This run uses the ASAP7 PDK with modified .lib files. The gates' delay, capacitance and power values were changed, so the results differ from those of the original ASAP7. The other PDK files (.lef, .gds, wire RC) are unchanged.

[config.mk]
export PLATFORM = asap7
export DESIGN_NAME = fwd_hazard_ctrl
export DESIGN_NICKNAME = d
export VERILOG_FILES = /design/src/rtl/fwd_hazard_ctrl_pkg.sv /design/src/rtl/fwd_hazard_ctrl_match.sv /design/src/rtl/fwd_hazard_ctrl.sv
export SDC_FILE = /design/constraint.sdc
export NUM_CORES = 1
export LEC_CHECK = 0
export ABC_AREA = 1
export BUFFER_PORTS_ARGS = -buffer_cell BUFx2_ASAP7_75t_R
export CAP_MARGIN = 20
export CORE_MARGIN = 1
export CORE_UTILIZATION = 59
export CORNER = TC
export CTS_CLUSTER_DIAMETER = 30
export DETAILED_ROUTE_END_ITERATION = 8
export PLACE_DENSITY = 0.82
export SLEW_MARGIN = 20
export SYNTH_ARGS = -nofsm -noshare
export SYNTH_HDL_FRONTEND = slang
export SYNTH_HIERARCHICAL = 1
export SYNTH_MINIMUM_KEEP_SIZE = 0
export SYNTH_SLANG_ARGS = --single-unit
export TC_NLDM_LIB_FILES = /design/modified/asap7sc7p5t_AO_RVT_TT_nldm_211120.lib /design/modified/asap7sc7p5t_INVBUF_RVT_TT_nldm_220122.lib /design/modified/asap7sc7p5t_OA_RVT_TT_nldm_211120.lib /design/modified/asap7sc7p5t_SIMPLE_RVT_TT_nldm_211120.lib /design/modified/asap7sc7p5t_SEQ_RVT_TT_nldm_220123.lib
export TNS_END_PERCENT = 1
[constraint.sdc]
# times in ps, capacitances in fF
create_clock -name clk -period 470 [get_ports clk]
set_clock_uncertainty 10 [all_clocks]
set_input_delay 0 -clock clk [delete_from_list [all_inputs] [get_ports clk]]
set_output_delay 0 -clock clk [all_outputs]
set_load 1 [all_outputs]
[src/rtl/fwd_hazard_ctrl_pkg.sv]
// fwd_hazard_ctrl_pkg: shared select codes, register width and EXE slot tag type
package fwd_hazard_ctrl_pkg;
    localparam int REG_AW = 5;
    localparam logic [1:0] SEL_VAL = 2'b00;
    localparam logic [1:0] SEL_MEM = 2'b01;
    localparam logic [1:0] SEL_WB  = 2'b10;
    typedef struct packed {
        logic [REG_AW-1:0] src1;
        logic [REG_AW-1:0] src2;
        logic              two_src;
        logic [REG_AW-1:0] dest;
        logic              wb_en;
        logic              mem_read;
    } slot_t;
endpackage

[src/rtl/fwd_hazard_ctrl_match.sv]
// fwd_match: a producer tag matches a source when it writes a nonzero register equal to that source
module fwd_match
    import fwd_hazard_ctrl_pkg::*;
#(
    parameter int AW = REG_AW
) (
    input  logic          i_wb_en,
    input  logic [AW-1:0] i_dest,
    input  logic [AW-1:0] i_src,
    output logic          o_match
);
    assign o_match = i_wb_en && (i_dest != '0) && (i_dest == i_src);
endmodule

[src/rtl/fwd_hazard_ctrl.sv]
// fwd_hazard_ctrl: shadows EXE/MEM/WB tags to drive EXE forwarding selects, the IF/ID
// hazard stall and a saturating stall-cycle counter
module fwd_hazard_ctrl
    import fwd_hazard_ctrl_pkg::*;
#(
    parameter int REG_AW = fwd_hazard_ctrl_pkg::REG_AW,
    parameter int CNT_W  = 16
) (
    input  logic              clk,
    input  logic              rst,
    input  logic              i_fwd_en,
    input  logic              i_freeze,
    input  logic              i_flush,
    input  logic              i_id_valid,
    input  logic [REG_AW-1:0] i_id_src1,
    input  logic [REG_AW-1:0] i_id_src2,
    input  logic              i_id_two_src,
    input  logic [REG_AW-1:0] i_id_dest,
    input  logic              i_id_wb_en,
    input  logic              i_id_mem_read,
    output logic [1:0]        o_src1_sel,
    output logic [1:0]        o_src2_sel,
    output logic              o_hazard_stall,
    output logic [CNT_W-1:0]  o_stall_count
);
    slot_t             r_exe, w_id;
    logic [REG_AW-1:0] r_mem_dest, r_wb_dest;
    logic              r_mem_wb_en, r_mem_rd, r_wb_wb_en;
    logic [CNT_W-1:0]  r_cnt;
    logic              w_m1, w_w1, w_m2, w_w2, w_e_id1, w_e_id2, w_m_id1, w_m_id2, w_raw;

    // forwarding comparators against the operands now in EXE
    fwd_match #(.AW(REG_AW)) u_m1 (.i_wb_en(r_mem_wb_en), .i_dest(r_mem_dest), .i_src(r_exe.src1), .o_match(w_m1));
    fwd_match #(.AW(REG_AW)) u_w1 (.i_wb_en(r_wb_wb_en), .i_dest(r_wb_dest), .i_src(r_exe.src1), .o_match(w_w1));
    fwd_match #(.AW(REG_AW)) u_m2 (.i_wb_en(r_mem_wb_en), .i_dest(r_mem_dest), .i_src(r_exe.src2), .o_match(w_m2));
    fwd_match #(.AW(REG_AW)) u_w2 (.i_wb_en(r_wb_wb_en), .i_dest(r_wb_dest), .i_src(r_exe.src2), .o_match(w_w2));
    // hazard comparators against the sources waiting in ID
    fwd_match #(.AW(REG_AW)) u_e_id1 (.i_wb_en(r_exe.wb_en), .i_dest(r_exe.dest), .i_src(i_id_src1), .o_match(w_e_id1));
    fwd_match #(.AW(REG_AW)) u_e_id2 (.i_wb_en(r_exe.wb_en), .i_dest(r_exe.dest), .i_src(i_id_src2), .o_match(w_e_id2));
    fwd_match #(.AW(REG_AW)) u_m_id1 (.i_wb_en(r_mem_wb_en), .i_dest(r_mem_dest), .i_src(i_id_src1), .o_match(w_m_id1));
    fwd_match #(.AW(REG_AW)) u_m_id2 (.i_wb_en(r_mem_wb_en), .i_dest(r_mem_dest), .i_src(i_id_src2), .o_match(w_m_id2));

    assign w_id = '{i_id_src1, i_id_src2, i_id_two_src, i_id_dest, i_id_wb_en, i_id_mem_read};

    // a load in MEM has no data yet, so it falls through to the WB check
    assign o_src1_sel = !i_fwd_en ? SEL_VAL :
                        (w_m1 && !r_mem_rd) ? SEL_MEM :
                        w_w1 ? SEL_WB : SEL_VAL;
    assign o_src2_sel = (!i_fwd_en || !r_exe.two_src) ? SEL_VAL :
                        (w_m2 && !r_mem_rd) ? SEL_MEM :
                        w_w2 ? SEL_WB : SEL_VAL;

    assign w_raw = i_fwd_en ? (r_exe.mem_read && (w_e_id1 || (i_id_two_src && w_e_id2)))
                            : (w_e_id1 || w_m_id1 || (i_id_two_src && (w_e_id2 || w_m_id2)));
    assign o_hazard_stall = i_id_valid && w_raw && !i_freeze && !i_flush;
    assign o_stall_count  = r_cnt;

    always_ff @(posedge clk) begin
        if (rst) begin
            r_exe       <= '0;
            r_mem_dest  <= '0;
            r_mem_wb_en <= 1'b0;
            r_mem_rd    <= 1'b0;
            r_wb_dest   <= '0;
            r_wb_wb_en  <= 1'b0;
            r_cnt       <= '0;
        end else if (!i_freeze) begin
            r_wb_dest   <= r_mem_dest;
            r_wb_wb_en  <= r_mem_wb_en;
            r_mem_dest  <= r_exe.dest;
            r_mem_wb_en <= r_exe.wb_en;
            r_mem_rd    <= r_exe.mem_read;
            r_exe       <= (i_flush || o_hazard_stall || !i_id_valid) ? '0 : w_id;
            if (o_hazard_stall && r_cnt != '1)
                r_cnt <= r_cnt + 1'b1;
        end
    end
endmodule

[asap7_excerpts/config.mk]
# Excerpt of asap7/config.mk
# A value set with ?= is a default, which the design's own settings replace.
export DONT_USE_CELLS          = *x1p*_ASAP7* *xp*_ASAP7*
export DONT_USE_CELLS          += SDF* ICG*
export PLACE_DENSITY ?= 0.60
export MIN_ROUTING_LAYER       ?= M2
export MIN_CLK_ROUTING_LAYER   ?= M4
export MAX_ROUTING_LAYER       ?= M7
[asap7_excerpts/tech.lef]
# Excerpt of asap7/lef/asap7_tech_1x_201209.lef
LAYER M1
  TYPE ROUTING ;
  DIRECTION VERTICAL ;
  PITCH 0.036 ;
  WIDTH 0.018 ;
END M1
LAYER M2
  TYPE ROUTING ;
  DIRECTION HORIZONTAL ;
  WIDTH 0.018 ;
  PITCH 0.045 0.036 ;
END M2
LAYER M3
  TYPE ROUTING ;
  DIRECTION VERTICAL ;
  PITCH 0.036 ;
  WIDTH 0.018 ;
END M3
LAYER M4
  TYPE ROUTING ;
  DIRECTION HORIZONTAL ;
  PITCH 0.048 ;
  WIDTH 0.024 ;
END M4
LAYER M5
  TYPE ROUTING ;
  DIRECTION VERTICAL ;
  PITCH 0.048 ;
  WIDTH 0.024 ;
END M5
LAYER M6
  TYPE ROUTING ;
  DIRECTION HORIZONTAL ;
  PITCH 0.064 ;
  WIDTH 0.032 ;
END M6
LAYER M7
  TYPE ROUTING ;
  DIRECTION VERTICAL ;
  PITCH 0.064 ;
  WIDTH 0.032 ;
  TYPE ROUTING ;
  DIRECTION VERTICAL ;
END M7
# Excerpt of asap7/lef/asap7sc7p5t_28_R_1x_220121a.lef
SITE asap7sc7p5t
  CLASS CORE ;
  SIZE 0.054 BY 0.270 ;
END asap7sc7p5t
[asap7_excerpts/setRC.tcl]
# Excerpt of asap7/setRC.tcl
# kohm/um and fF/um, for estimates until the routed wires are extracted.
set_layer_rc -layer M2 -resistance 4.62311E-02 -capacitance 1.84542E-01
set_layer_rc -layer M3 -resistance 3.63251E-02 -capacitance 1.53955E-01
set_layer_rc -layer M4 -resistance 2.03083E-02 -capacitance 1.89434E-01
set_layer_rc -layer M5 -resistance 1.93005E-02 -capacitance 1.71593E-01
set_layer_rc -layer M6 -resistance 1.18619E-02 -capacitance 1.76146E-01
set_layer_rc -layer M7 -resistance 1.25311E-02 -capacitance 1.47030E-01
set_wire_rc -signal -resistance 3.23151E-02 -capacitance 1.73323E-01
set_wire_rc -clock -resistance 5.13971E-02 -capacitance 1.44549E-01
[asap7_excerpts/modified/cells.lib]
/* modified .lib (not the original values) */
/* Excerpt of the modified library that the flow read. It holds, for a selection of cell families,
   the type with the most instances after synthesis. Some cells of the worst setup path after
   synthesis are included. Delay tables are given for some arcs of that path, cut to the rows and
   columns near its slews and loads. The other tables are samples, cut to their first index points.
   All files have the units and conditions of the first. Everything else is left out. */
/* /design/modified/asap7sc7p5t_AO_RVT_TT_nldm_211120.lib (modified) */
library (asap7sc7p5t_AO_RVT_TT_nldm_211120) {
  delay_model : table_lookup;
  capacitive_load_unit (1,ff);
  leakage_power_unit : "1pW";
  time_unit : "1ps";
  voltage_unit : "1V";
  input_threshold_pct_fall : 50;
  input_threshold_pct_rise : 50;
  nom_voltage : 0.7;
  output_threshold_pct_fall : 50;
  output_threshold_pct_rise : 50;
  slew_lower_threshold_pct_fall : 10;
  slew_lower_threshold_pct_rise : 10;
  slew_upper_threshold_pct_fall : 90;
  slew_upper_threshold_pct_rise : 90;
  lu_table_template (delay_template_7x7_x1) {
    variable_1 : input_net_transition;
    variable_2 : total_output_net_capacitance;
  }
  power_lut_template (power_template_7x7_x1) {
    variable_1 : input_transition_time;
    variable_2 : total_output_net_capacitance;
  }
  cell (AOI21x1_ASAP7_75t_R) {
    area : 0.11664;
    leakage_power () {
      value : 86.3321;
    }
    pin (Y) {
      direction : output;
      function : "(!A1 * !B) + (!A2 * !B)";
      timing () {
        related_pin : "A1";
        timing_sense : negative_unate;
        timing_type : combinational;
        cell_rise (delay_template_7x7_x1) {
          index_1 ("5, 10, 20, 40, 80");
          index_2 ("0.36, 0.72, 1.44, 2.88, 5.76, 11.52");
          values ( \
            "7.64831, 9.07864, 11.827, 17.1275, 27.5568, 48.293", \
            "8.81575, 10.2325, 12.9973, 18.3511, 28.832, 49.606", \
            "10.5576, 12.2632, 15.3356, 20.6994, 31.2805, 52.126", \
            "13.0427, 15.1289, 18.7829, 25.1714, 36.0445, 56.9585", \
            "16.4164, 19.1564, 23.8592, 31.7159, 44.8037, 66.9178" \
          );
        }
      }
      internal_power () {
        related_pin : "B";
        when : "(!A1 * !A2)";
        rise_power (power_template_7x7_x1) {
          index_1 ("5, 10, 20");
          index_2 ("0.36, 0.72");
          values ( \
            "0.385559, 0.391558", \
            "0.376826, 0.384288", \
            "0.376428, 0.376335" \
          );
        }
      }
    }
    pin (A1) {
      direction : input;
      capacitance : 1.01239;
    }
    pin (A2) {
      direction : input;
      capacitance : 0.876593;
    }
    pin (B) {
      direction : input;
      capacitance : 1.03228;
    }
  }
}
/* /design/modified/asap7sc7p5t_INVBUF_RVT_TT_nldm_220122.lib (modified) */
library (asap7sc7p5t_INVBUF_RVT_TT_nldm_211120) {
  lu_table_template (delay_template_7x7_x1) {
    variable_1 : input_net_transition;
    variable_2 : total_output_net_capacitance;
  }
  cell (BUFx2_ASAP7_75t_R) {
    area : 0.0729;
    leakage_power () {
      value : 88.6769;
    }
    pin (Y) {
      direction : output;
      function : "A";
    }
    pin (A) {
      direction : input;
      capacitance : 0.491537;
    }
  }
  cell (BUFx3_ASAP7_75t_R) {
    area : 0.08748;
    pin (Y) {
      direction : output;
      function : "A";
      timing () {
        related_pin : "A";
        timing_sense : positive_unate;
        timing_type : combinational;
        cell_rise (delay_template_7x7_x1) {
          index_1 ("40, 80");
          index_2 ("2.88, 5.76, 11.52");
          values ( \
            "40.1387, 46.2312, 57.526", \
            "50.4191, 56.5681, 67.8717" \
          );
        }
      }
    }
    pin (A) {
      direction : input;
      capacitance : 0.579223;
    }
  }
  cell (INVx1_ASAP7_75t_R) {
    area : 0.04374;
    leakage_power () {
      value : 37.8575;
    }
    pin (Y) {
      direction : output;
      function : "!A";
      timing () {
        related_pin : "A";
        timing_sense : negative_unate;
        timing_type : combinational;
        cell_rise (delay_template_7x7_x1) {
          index_1 ("5, 10, 20");
          index_2 ("5.76, 11.52, 23.04");
          values ( \
            "30.2127, 55.654, 106.495", \
            "32.1866, 57.6145, 108.387", \
            "36.3524, 61.6468, 112.567" \
          );
        }
      }
    }
    pin (A) {
      direction : input;
      capacitance : 0.582732;
    }
  }
}
/* /design/modified/asap7sc7p5t_OA_RVT_TT_nldm_211120.lib (modified) */
library (asap7sc7p5t_OA_RVT_TT_nldm_211120) {
  lu_table_template (delay_template_7x7_x1) {
    variable_1 : input_net_transition;
    variable_2 : total_output_net_capacitance;
  }
  cell (OA21x2_ASAP7_75t_R) {
    area : 0.10206;
    leakage_power () {
      value : 197.382;
    }
    pin (Y) {
      direction : output;
      function : "(A1 * B) + (A2 * B)";
      timing () {
        related_pin : "A1";
        timing_sense : positive_unate;
        timing_type : combinational;
        cell_rise (delay_template_7x7_x1) {
          index_1 ("5, 10, 20");
          index_2 ("1.44, 2.88, 5.76");
          values ( \
            "29.2385, 34.3507, 43.2236", \
            "31.3467, 36.4554, 45.3173", \
            "35.9354, 40.9665, 49.844" \
          );
        }
      }
    }
    pin (A1) {
      direction : input;
      capacitance : 0.52695;
    }
    pin (A2) {
      direction : input;
      capacitance : 0.555646;
    }
    pin (B) {
      direction : input;
      capacitance : 0.544021;
    }
  }
}
/* /design/modified/asap7sc7p5t_SIMPLE_RVT_TT_nldm_211120.lib (modified) */
library (asap7sc7p5t_SIMPLE_RVT_TT_nldm_211120) {
  lu_table_template (delay_template_7x7_x1) {
    variable_1 : input_net_transition;
    variable_2 : total_output_net_capacitance;
  }
  power_lut_template (power_template_7x7_x1) {
    variable_1 : input_transition_time;
    variable_2 : total_output_net_capacitance;
  }
  cell (AND3x1_ASAP7_75t_R) {
    area : 0.08748;
    leakage_power () {
      value : 126.958;
    }
    pin (Y) {
      direction : output;
      function : "(A * B * C)";
    }
    pin (A) {
      direction : input;
      capacitance : 0.642833;
    }
    pin (B) {
      direction : input;
      capacitance : 0.602786;
    }
    pin (C) {
      direction : input;
      capacitance : 0.601996;
    }
  }
  cell (AND3x2_ASAP7_75t_R) {
    area : 0.10206;
    pin (Y) {
      direction : output;
      function : "(A * B * C)";
      timing () {
        related_pin : "A";
        timing_sense : positive_unate;
        timing_type : combinational;
        cell_rise (delay_template_7x7_x1) {
          index_1 ("5, 10, 20");
          index_2 ("1.44, 2.88, 5.76");
          values ( \
            "22.0549, 25.5287, 31.2841", \
            "23.1425, 26.7013, 32.481", \
            "25.4781, 28.9302, 34.6806" \
          );
        }
      }
    }
    pin (A) {
      direction : input;
      capacitance : 0.643599;
    }
    pin (B) {
      direction : input;
      capacitance : 0.600377;
    }
    pin (C) {
      direction : input;
      capacitance : 0.636684;
    }
  }
  cell (NAND2x1_ASAP7_75t_R) {
    area : 0.08748;
    leakage_power () {
      value : 81.1996;
    }
    pin (Y) {
      direction : output;
      function : "(!A) + (!B)";
      timing () {
        related_pin : "A";
        timing_sense : negative_unate;
        timing_type : combinational;
        cell_rise (delay_template_7x7_x1) {
          index_1 ("5, 10, 20");
          index_2 ("0.72, 1.44, 2.88");
          values ( \
            "12.0374, 15.4759, 22.1824", \
            "14.0273, 17.5786, 24.2628", \
            "18.2708, 21.7552, 28.5222" \
          );
        }
      }
    }
    pin (A) {
      direction : input;
      capacitance : 1.11891;
    }
    pin (B) {
      direction : input;
      capacitance : 1.11907;
    }
  }
  cell (NOR2x1_ASAP7_75t_R) {
    area : 0.08748;
    leakage_power () {
      value : 46.7758;
    }
    pin (Y) {
      direction : output;
      function : "(!A * !B)";
      timing () {
        related_pin : "A";
        timing_sense : negative_unate;
        timing_type : combinational;
        cell_fall (delay_template_7x7_x1) {
          index_1 ("80, 160, 320");
          index_2 ("0.72, 1.44, 2.88");
          values ( \
            "35.7501, 42.9364, 55.1857", \
            "48.319, 58.1788, 74.846", \
            "66.1691, 79.3818, 101.682" \
          );
        }
      }
    }
    pin (A) {
      direction : input;
      capacitance : 0.911238;
    }
    pin (B) {
      direction : input;
      capacitance : 0.925634;
    }
  }
  cell (OR2x2_ASAP7_75t_R) {
    area : 0.08748;
    pin (Y) {
      direction : output;
      function : "(A) + (B)";
      timing () {
        related_pin : "B";
        timing_sense : positive_unate;
        timing_type : combinational;
        cell_fall (delay_template_7x7_x1) {
          index_1 ("5, 10, 20");
          index_2 ("1.44, 2.88, 5.76");
          values ( \
            "18.1922, 20.9441, 25.4812", \
            "19.279, 22.018, 26.5735", \
            "21.8574, 24.5969, 29.1562" \
          );
        }
      }
    }
    pin (A) {
      direction : input;
      capacitance : 0.445911;
    }
    pin (B) {
      direction : input;
      capacitance : 0.458272;
    }
  }
  cell (OR3x1_ASAP7_75t_R) {
    area : 0.08748;
    leakage_power () {
      value : 56.3083;
    }
    pin (Y) {
      direction : output;
      function : "(A) + (B) + (C)";
    }
    pin (A) {
      direction : input;
      capacitance : 0.520528;
    }
    pin (B) {
      direction : input;
      capacitance : 0.486695;
    }
    pin (C) {
      direction : input;
      capacitance : 0.486946;
    }
  }
  cell (XNOR2x1_ASAP7_75t_R) {
    area : 0.17496;
    leakage_power () {
      value : 151.026;
    }
    pin (Y) {
      direction : output;
      function : "(A * B) + (!A * !B)";
      timing () {
        related_pin : "A";
        timing_sense : positive_unate;
        timing_type : combinational;
        when : "B";
        cell_rise (delay_template_7x7_x1) {
          index_1 ("5, 10, 20");
          index_2 ("0.72, 1.44, 2.88");
          values ( \
            "20.3945, 22.6936, 26.3622", \
            "21.9134, 24.1114, 27.8643", \
            "25.2256, 27.4125, 31.2094" \
          );
        }
      }
      internal_power () {
        related_pin : "B";
        when : "!A";
        rise_power (power_template_7x7_x1) {
          index_1 ("5, 10, 20");
          index_2 ("0.72, 1.44, 2.88");
          values ( \
            "0.378066, 0.380294, 0.381444", \
            "0.37493, 0.37683, 0.37998", \
            "0.371475, 0.373042, 0.376034" \
          );
        }
      }
    }
    pin (A) {
      direction : input;
      capacitance : 1.58034;
    }
    pin (B) {
      direction : input;
      capacitance : 1.577;
    }
  }
}
/* /design/modified/asap7sc7p5t_SEQ_RVT_TT_nldm_220123.lib (modified) */
library (asap7sc7p5t_SEQ_RVT_TT_nldm_220123) {
  lu_table_template (delay_template_7x7) {
    variable_1 : input_net_transition;
    variable_2 : total_output_net_capacitance;
  }
  power_lut_template (passive_power_template_7x1) {
    variable_1 : input_transition_time;
  }
  cell (DFFHQNx1_ASAP7_75t_R) {
    area : 0.2916;
    leakage_power () {
      value : 277.982;
    }
    pin (QN) {
      direction : output;
      function : "IQN";
      timing () {
        related_pin : "CLK";
        timing_sense : non_unate;
        timing_type : rising_edge;
        cell_fall (delay_template_7x7) {
          index_1 ("5, 10");
          index_2 ("0.72, 1.44, 2.88");
          values ( \
            "49.4822, 55.1857, 64.2499", \
            "51.3775, 57.0795, 66.1446" \
          );
        }
      }
    }
    pin (CLK) {
      direction : input;
      capacitance : 0.427262;
      internal_power () {
        when : "(!D * !QN)";
        fall_power (passive_power_template_7x1) {
          index_1 ("5, 10, 20");
          values ( \
            "0.820587, 0.815679, 0.807244" \
          );
        }
      }
    }
    pin (D) {
      direction : input;
      capacitance : 0.50294;
    }
    ff (IQN,IQNN) {
      clocked_on : "CLK";
      next_state : "!D";
    }
  }
}
# results with the modified .lib
---- After elaboration in Yosys (flattened, before gate mapping) ----
Cells that the tools add are included.
storage, ports and cells
  bits of input ports ..................... 24
  logic and storage cells ................. 68
  flip-flop bits (word level) ............. 47
operators by class
  eq/ne operators ......................... 9
  multiplexer cells ....................... 8
  reductions and logical operators ........ 37
  add/sub/neg operators ................... 1
  bitwise logic cells ..................... 1
operators with widths
  cell                                           number
  == test 5 bit                                  8
  logical AND 1 bit                              20
  2-to-1 mux 18 bit                              1
  adder 16 x 1 -> 16 bit, second input constant  1
  != test 16 bit, second input constant          1
  nonzero test 5 bit                             3
  2-to-1 mux 2 bit                               6
  logical OR 1 bit                               7
  zero test 1 bit                                6
  AND reduction 2 bit                            1
  2-to-1 mux 1 bit                               1
  inverter 1 bit                                 1

---- Depth between registers and ports, before layout ----
  depth after elaboration ................. 13
  mapped depth ............................ 14
  depth with buffers taken out ............ 13

---- By module ----
Netlist, hierarchy kept.
by module, submodules not included
  module           area each (µm²)  sequential area each (µm²)  cells each  instances
  fwd_hazard_ctrl  36.887           13.705                      316         1
  fwd_match        1.487            0.000                       13          8

---- Worst setup path after synthesis ----
OpenSTA, ideal clock, no wires.
  path type ............................... register to register
  start ................................... register r_mem_dest[2]
  end ..................................... register r_cnt[15] (netlist: o_stall_count[15])
  stages on the path, launching flop included .. 13
  period minus slack after synthesis ...... 389.4 ps
  library setup time ...................... 16.2 ps
  data required time ...................... 443.8 ps
  arrival time ............................ 363.2 ps
  path slack .............................. 80.6 ps
  cell sequence ........................... DFFHQNx1 INVx1 NOR2x1 AOI21x1 OR2x2 AND3x2 AOI21x1 OR2x2 AOI21x1 BUFx3 AND3x1 AO21x1 AND2x2
between the ends
  cells in the longest elaborated chain, start to end .. 12
  elaborated cells between the ends (all ways) .. 16
RTL lines
  element                                   line                         source
  start, declared                           fwd_hazard_ctrl.sv:27        logic [REG_AW-1:0] r_mem_dest, r_wb_dest;
  start signal, assigned                    fwd_hazard_ctrl.sv:70        r_mem_dest <= r_exe.dest;
  nonzero test 5 bit                        fwd_hazard_ctrl_match.sv:12  assign o_match = i_wb_en && (i_dest != '0) && (i_dest == i_src);
  logical AND 1 bit                         fwd_hazard_ctrl_match.sv:12
  logical AND 1 bit (*)                     fwd_hazard_ctrl_match.sv:12
  via w_m_id2                               fwd_hazard_ctrl.sv:30        logic w_m1, w_w1, w_m2, w_w2, w_e_id1, w_e_id2, w_m_id1, w_m_id2, w_raw;
  logical OR 1 bit (*)                      fwd_hazard_ctrl.sv:54        : (w_e_id1 || w_m_id1 || (i_id_two_src && (w_e_id2 || w_m_id2)));
  logical AND 1 bit (*)                     fwd_hazard_ctrl.sv:54
  logical OR 1 bit (*)                      fwd_hazard_ctrl.sv:54
  2-to-1 mux 1 bit (*)                      fwd_hazard_ctrl.sv:53        assign w_raw = i_fwd_en ? (r_exe.mem_read && (w_e_id1 || (i_id_two_src && w_e_id2)))
  logical AND 1 bit (*) (3 in a row)        fwd_hazard_ctrl.sv:55        assign o_hazard_stall = i_id_valid && w_raw && !i_freeze && !i_flush;
  via o_hazard_stall                        fwd_hazard_ctrl.sv:23        output logic o_hazard_stall,
  logical AND 1 bit (*)                     fwd_hazard_ctrl.sv:74        if (o_hazard_stall && r_cnt != '1)
  AND reduction 2 bit (no source line) (*)  -
  end signal, assigned                      fwd_hazard_ctrl.sv:75        r_cnt <= r_cnt + 1'b1;
  end, declared                             fwd_hazard_ctrl.sv:29        logic [CNT_W-1:0] r_cnt;
Mark *: on every way through the listed nets, which the timed path passes. The rest lies on a longest branch.
A chain may end at the register's enable or synchronous reset.

---- Worst setup path in the final report ----
  start ................................... register r_mem_dest[0]
  end ..................................... output o_hazard_stall
between the ends
  cells in the longest elaborated chain, start to end .. 10
  elaborated cells between the ends (all ways) .. 14
RTL lines
  element                             line
  nonzero test 5 bit                  fwd_hazard_ctrl_match.sv:12
  logical AND 1 bit                   fwd_hazard_ctrl_match.sv:12
  logical AND 1 bit (*)               fwd_hazard_ctrl_match.sv:12
  via w_m_id2                         fwd_hazard_ctrl.sv:30
  logical OR 1 bit (*)                fwd_hazard_ctrl.sv:54
  logical AND 1 bit (*)               fwd_hazard_ctrl.sv:54
  logical OR 1 bit (*)                fwd_hazard_ctrl.sv:54
  2-to-1 mux 1 bit (*)                fwd_hazard_ctrl.sv:53
  logical AND 1 bit (*) (3 in a row)  fwd_hazard_ctrl.sv:55
  end, declared                       fwd_hazard_ctrl.sv:23
Marks and branches as above.

---- Cells and area after synthesis, for the excerpt's cell types ----
instances and area
  library cell      number  total area (µm²)
  INVx1             75      3.280
  DFFHQNx1          47      13.705
  AOI21x1           46      5.365
  NAND2x1           33      2.887
  XNOR2x1           32      5.599
  AND3x1            30      2.624
  NOR2x1            26      2.274
  OA21x2            24      2.449
  OR3x1             20      1.750
  OR2x2             16      1.400
  BUFx2             13      0.948
  AND3x2            9       0.919
  BUFx3             3       0.262
  other types (13)  46      5.322
  total             420     48.785

---- Slew, load and delay along the worst setup path after synthesis ----
OpenSTA, ideal clock, no wires.
launch
  path type ............................... register to register
  clock arrival at the launching flip-flop .. 0.0 ps
arc by arc
  library cell  arc      edges       slew at the input (ps)  load (fF)  cell delay (ps)  arrival at the output (ps)
  DFFHQNx1      CLK->QN  rise->fall  0.0                     0.58       46.5             46.5
  INVx1         A->Y     fall->rise  19.1                    10.77      58.0             104.5
  NOR2x1        A->Y     rise->fall  107.5                   1.01       43.4             147.8
  AOI21x1       A1->Y    fall->rise  45.0                    0.46       14.1             161.9
  OR2x2         B->Y     rise->rise  16.1                    0.64       15.8             177.7
  AND3x2        A->Y     rise->rise  8.0                     0.88       21.3             199.0
  AOI21x1       A2->Y    rise->fall  9.9                     0.46       7.6              206.6
  OR2x2         B->Y     fall->fall  8.4                     1.01       18.1             224.7
  AOI21x1       A1->Y    fall->rise  7.8                     5.09       25.9             250.6
  BUFx3         A->Y     rise->rise  46.8                    8.98       54.3             304.9
  AND3x1        B->Y     rise->rise  44.2                    1.01       26.6             331.5
  AO21x1        A1->Y    rise->rise  13.1                    0.57       16.7             348.1
  AND2x2        B->Y     rise->rise  9.2                     0.50       15.1             363.2
end of the path
  arrival time ............................ 363.2 ps
  data required time ...................... 443.8 ps
  path slack .............................. 80.6 ps

# results with the modified .lib
==> run summary <==
main combinational cell family by area after synthesis: simple AND/OR/NAND/NOR gates
post-CTS setup buffers: 0
Worst-Margin Slew: 177.8 ps
Sink Count: 47
Synth top cells by count: INVx1, DFFHQNx1, AOI21x1
post-layout util: 0.7271
Post-synth ARST share: 0
Worst-path clk slew: 61 ps
vias in the first global route: 3481
final setup fails: 0
crit path kind: register to output pin
Overflow after GRT: 0
largest net degree at the start of global routing: 49
Adder-Cell Fraction of Synth Area: 0
n_diodes: 0
TritonCTS clock tree: built
WL M3: 448 um
post-synth net total: 444
Critical Path Start Type: register
fin crit period: 449.0 ps
Die H: 11.09 um
DR vias: 3573
count of final hold-check violations: 0
Leak Pwr: 46.20 nW
maximum vdd drop: 0.001567 V
area share of the largest cell type after synthesis: 0.2809
Ports: 45
Avg WL per Cell: 1.460 um
CP required: 460 ps
gr usage total: 0.09011
Crit path max-delay family: buffers and inverters
# DRC: 0
hold_sp: i_fwd_en
worst reg2reg path startpoint: r_mem_dest[0]
#FFs+latches synth: 47
Starting Density: 0.6072
fin nets: 550
Yosys warning count: 40
clock latency on the worst-skew pair: 82 ps
largest fanout on the critical path: 15
Worst path most repeated cell: AOI21x1
clk buf depth: 2
Die Width: 11.09 um
max-cap violation count: 0
M4 routed WL: 57 um
vias per cell: 6.025
dpl hpwl: 620.5 um
placed cells: 517
CP bufs+invs: 3
top-count cell post-synth: INVx1
CP Launch Point: r_mem_dest[0]
Main synth FF type: DFFHQNx1
Design Power: 294.1 uW
# resized after CTS: 0
Area growth syn-to-layout: 19.75%
CP arrival: 439 ps
die area: 123.1 um2
area leader, netlist: DFFHQNx1
post-synthesis xor/xnor area fraction: 0.1213
Antenna Violating Nets Remaining: 0
Hold Buf Count CTS: 68
Simple-Gate Fraction of Synth Area: 0.2920
core area: 80.35 um2
Distinct cells, synth: 26
syn_area_per_cell: 0.1162 um2
Critical Path End Type: output pin
wl on M2: 334 um
Cell Area, Synth: 48.79 um2
clk root buf: BUFx2
Max Clk Rate: 2.227 GHz
sequential fraction of the synthesis area: 0.2809
Fin Setup TNS: 0 ps
Placer Congestion: 0.5139
total CTS buffers: 5
share of cells above drive strength 1: 0.3947
Power Density: 5034 nW/um2
max-slew violation count: 0
final std cells w/o fill: 593
hold crit path type: input port to register
Final period util: 0.9553
iteration-0 DRC count of the detailed router: 66
H-tree Lvls: 2
compound-cell area share of the yosys netlist: 0.1949
Post-Route WL: 866 um
Synth area leaders: DFFHQNx1, XNOR2x1, AOI21x1
global-route wire length before repair: 1485 um
port bufs: 44
DRT Pass-1 Iters: 4
cell count after synthesis: 420
crit path max-delay cell type: DFFHQNx1
num rows: 33
slew margin rel.: 0.4445
RSZ-0062 raised after global routing: false
sequence of cells on the critical path: INVx1, NOR2x1, AOI21x1, OR2x2, AND3x2, AOI21x1, OR2x2, AOI21x1, BUFx3, BUFx2
Max stage delay on crit path: 63 ps
status: complete, no violations
==> state kept, by name, indices dropped and copies added, names as in the netlist <==
name,flops
r_mem_wb_en,1
r_mem_dest,5
r_wb_wb_en,1
r_wb_dest,5
o_stall_count,16
r_exe,18
r_mem_rd,1
==> final timing paths <==
check | to | cells past startpoint | slack, ps
worst max-delay path | o_hazard_stall | 10 | 21
worst min-delay path | o_stall_count[8] | 6 | 2
worst max register to register | r_exe[9] | 13 | 21
worst min register to register | o_stall_count[14] | 1 | 56
==> cell type report <==
type,instances,area [um2]
fillers,431,21.93
clock inverters,2,0.1312
clock buffers,6,0.4811
flip-flops and latches,47,13.71
multi-input cells,271,29.67
repair buffers,118,8.748
well taps,66,1.925
inverters,83,3.762
==> stage by stage <==
step                      setup WS, ps  hold slack, ps  cell area (um2)
after floorplan                  80.57           1.245            48.78
after global placement           66.46           28.70            52.85
after detailed placement         61.53           29.56            52.85
after CTS                        21.08          0.5177            58.42
after global routing             2.526           2.516            58.42
final                            21.03           2.261            58.42
==> logic make-up after synthesis <==
family / Yosys count
AO/OA/AOI/OAI: 81
flip-flops: 47
AND/OR/NAND/NOR: 156
buffers and inverters: 102
XOR/XNOR: 34
==> worst reg2reg max path, stage by stage (launching register included) <==
cell and delay, ps:
DFFHQNx1 65, INVx1 52, NOR2x1 36, AOI21x1 13, OR2x2 19, AND3x2 14, AOI21x1 10, OR2x2 16
AOI21x1 10, BUFx3 48, OR3x1 65, OR3x1 38, BUFx2 28, AOI21x1 11
==> placed cells by master, fill, tap and decap left out, types with 3 or more instances in the layout <==
| cell | netlist | final |
|---|---|---|
| DFFHQNx1 | 47 | 47 |
| XNOR2x1 | 32 | 32 |
| AOI211x1 | 4 | 4 |
| OR2x2 | 16 | 16 |
| AND3x1 | 30 | 30 |
| INVx1 | 75 | 75 |
| AND4x1 | 3 | 3 |
| AOI21x1 | 46 | 46 |
| NOR2x1 | 26 | 26 |
| AND3x2 | 9 | 9 |
| OR3x1 | 20 | 20 |
| INVx2 | 7 | 8 |
| NAND2x1 | 33 | 33 |
| BUFx3 | 3 | 5 |
| OA211x2 | 3 | 3 |
| AND2x4 | 4 | 4 |
| AND2x2 | 12 | 12 |
| OA21x2 | 24 | 24 |
| BUFx2 | 13 | 117 |
==> layer usage <==
metal  vias to the layer above  share of wire  global-route usage
M7                           -              0                   0
M1                        1482              -                   -
M3                         158           0.52              0.1935
M4                          34          0.066             0.01971
M2                        1899           0.39              0.1989
M6                           0              0                   0
M5                           0          0.029             0.02287
==> where the power goes <==
part	internal [mW]	switching [mW]	leakage, nW	total (mW)
logic	0.0375	0.0279	33.2	0.0654
registers	0.172	0.000830	12.6	0.173
clock network	0.0195	0.0359	0.405	0.0554
Power figures use the tool's default switching activity.
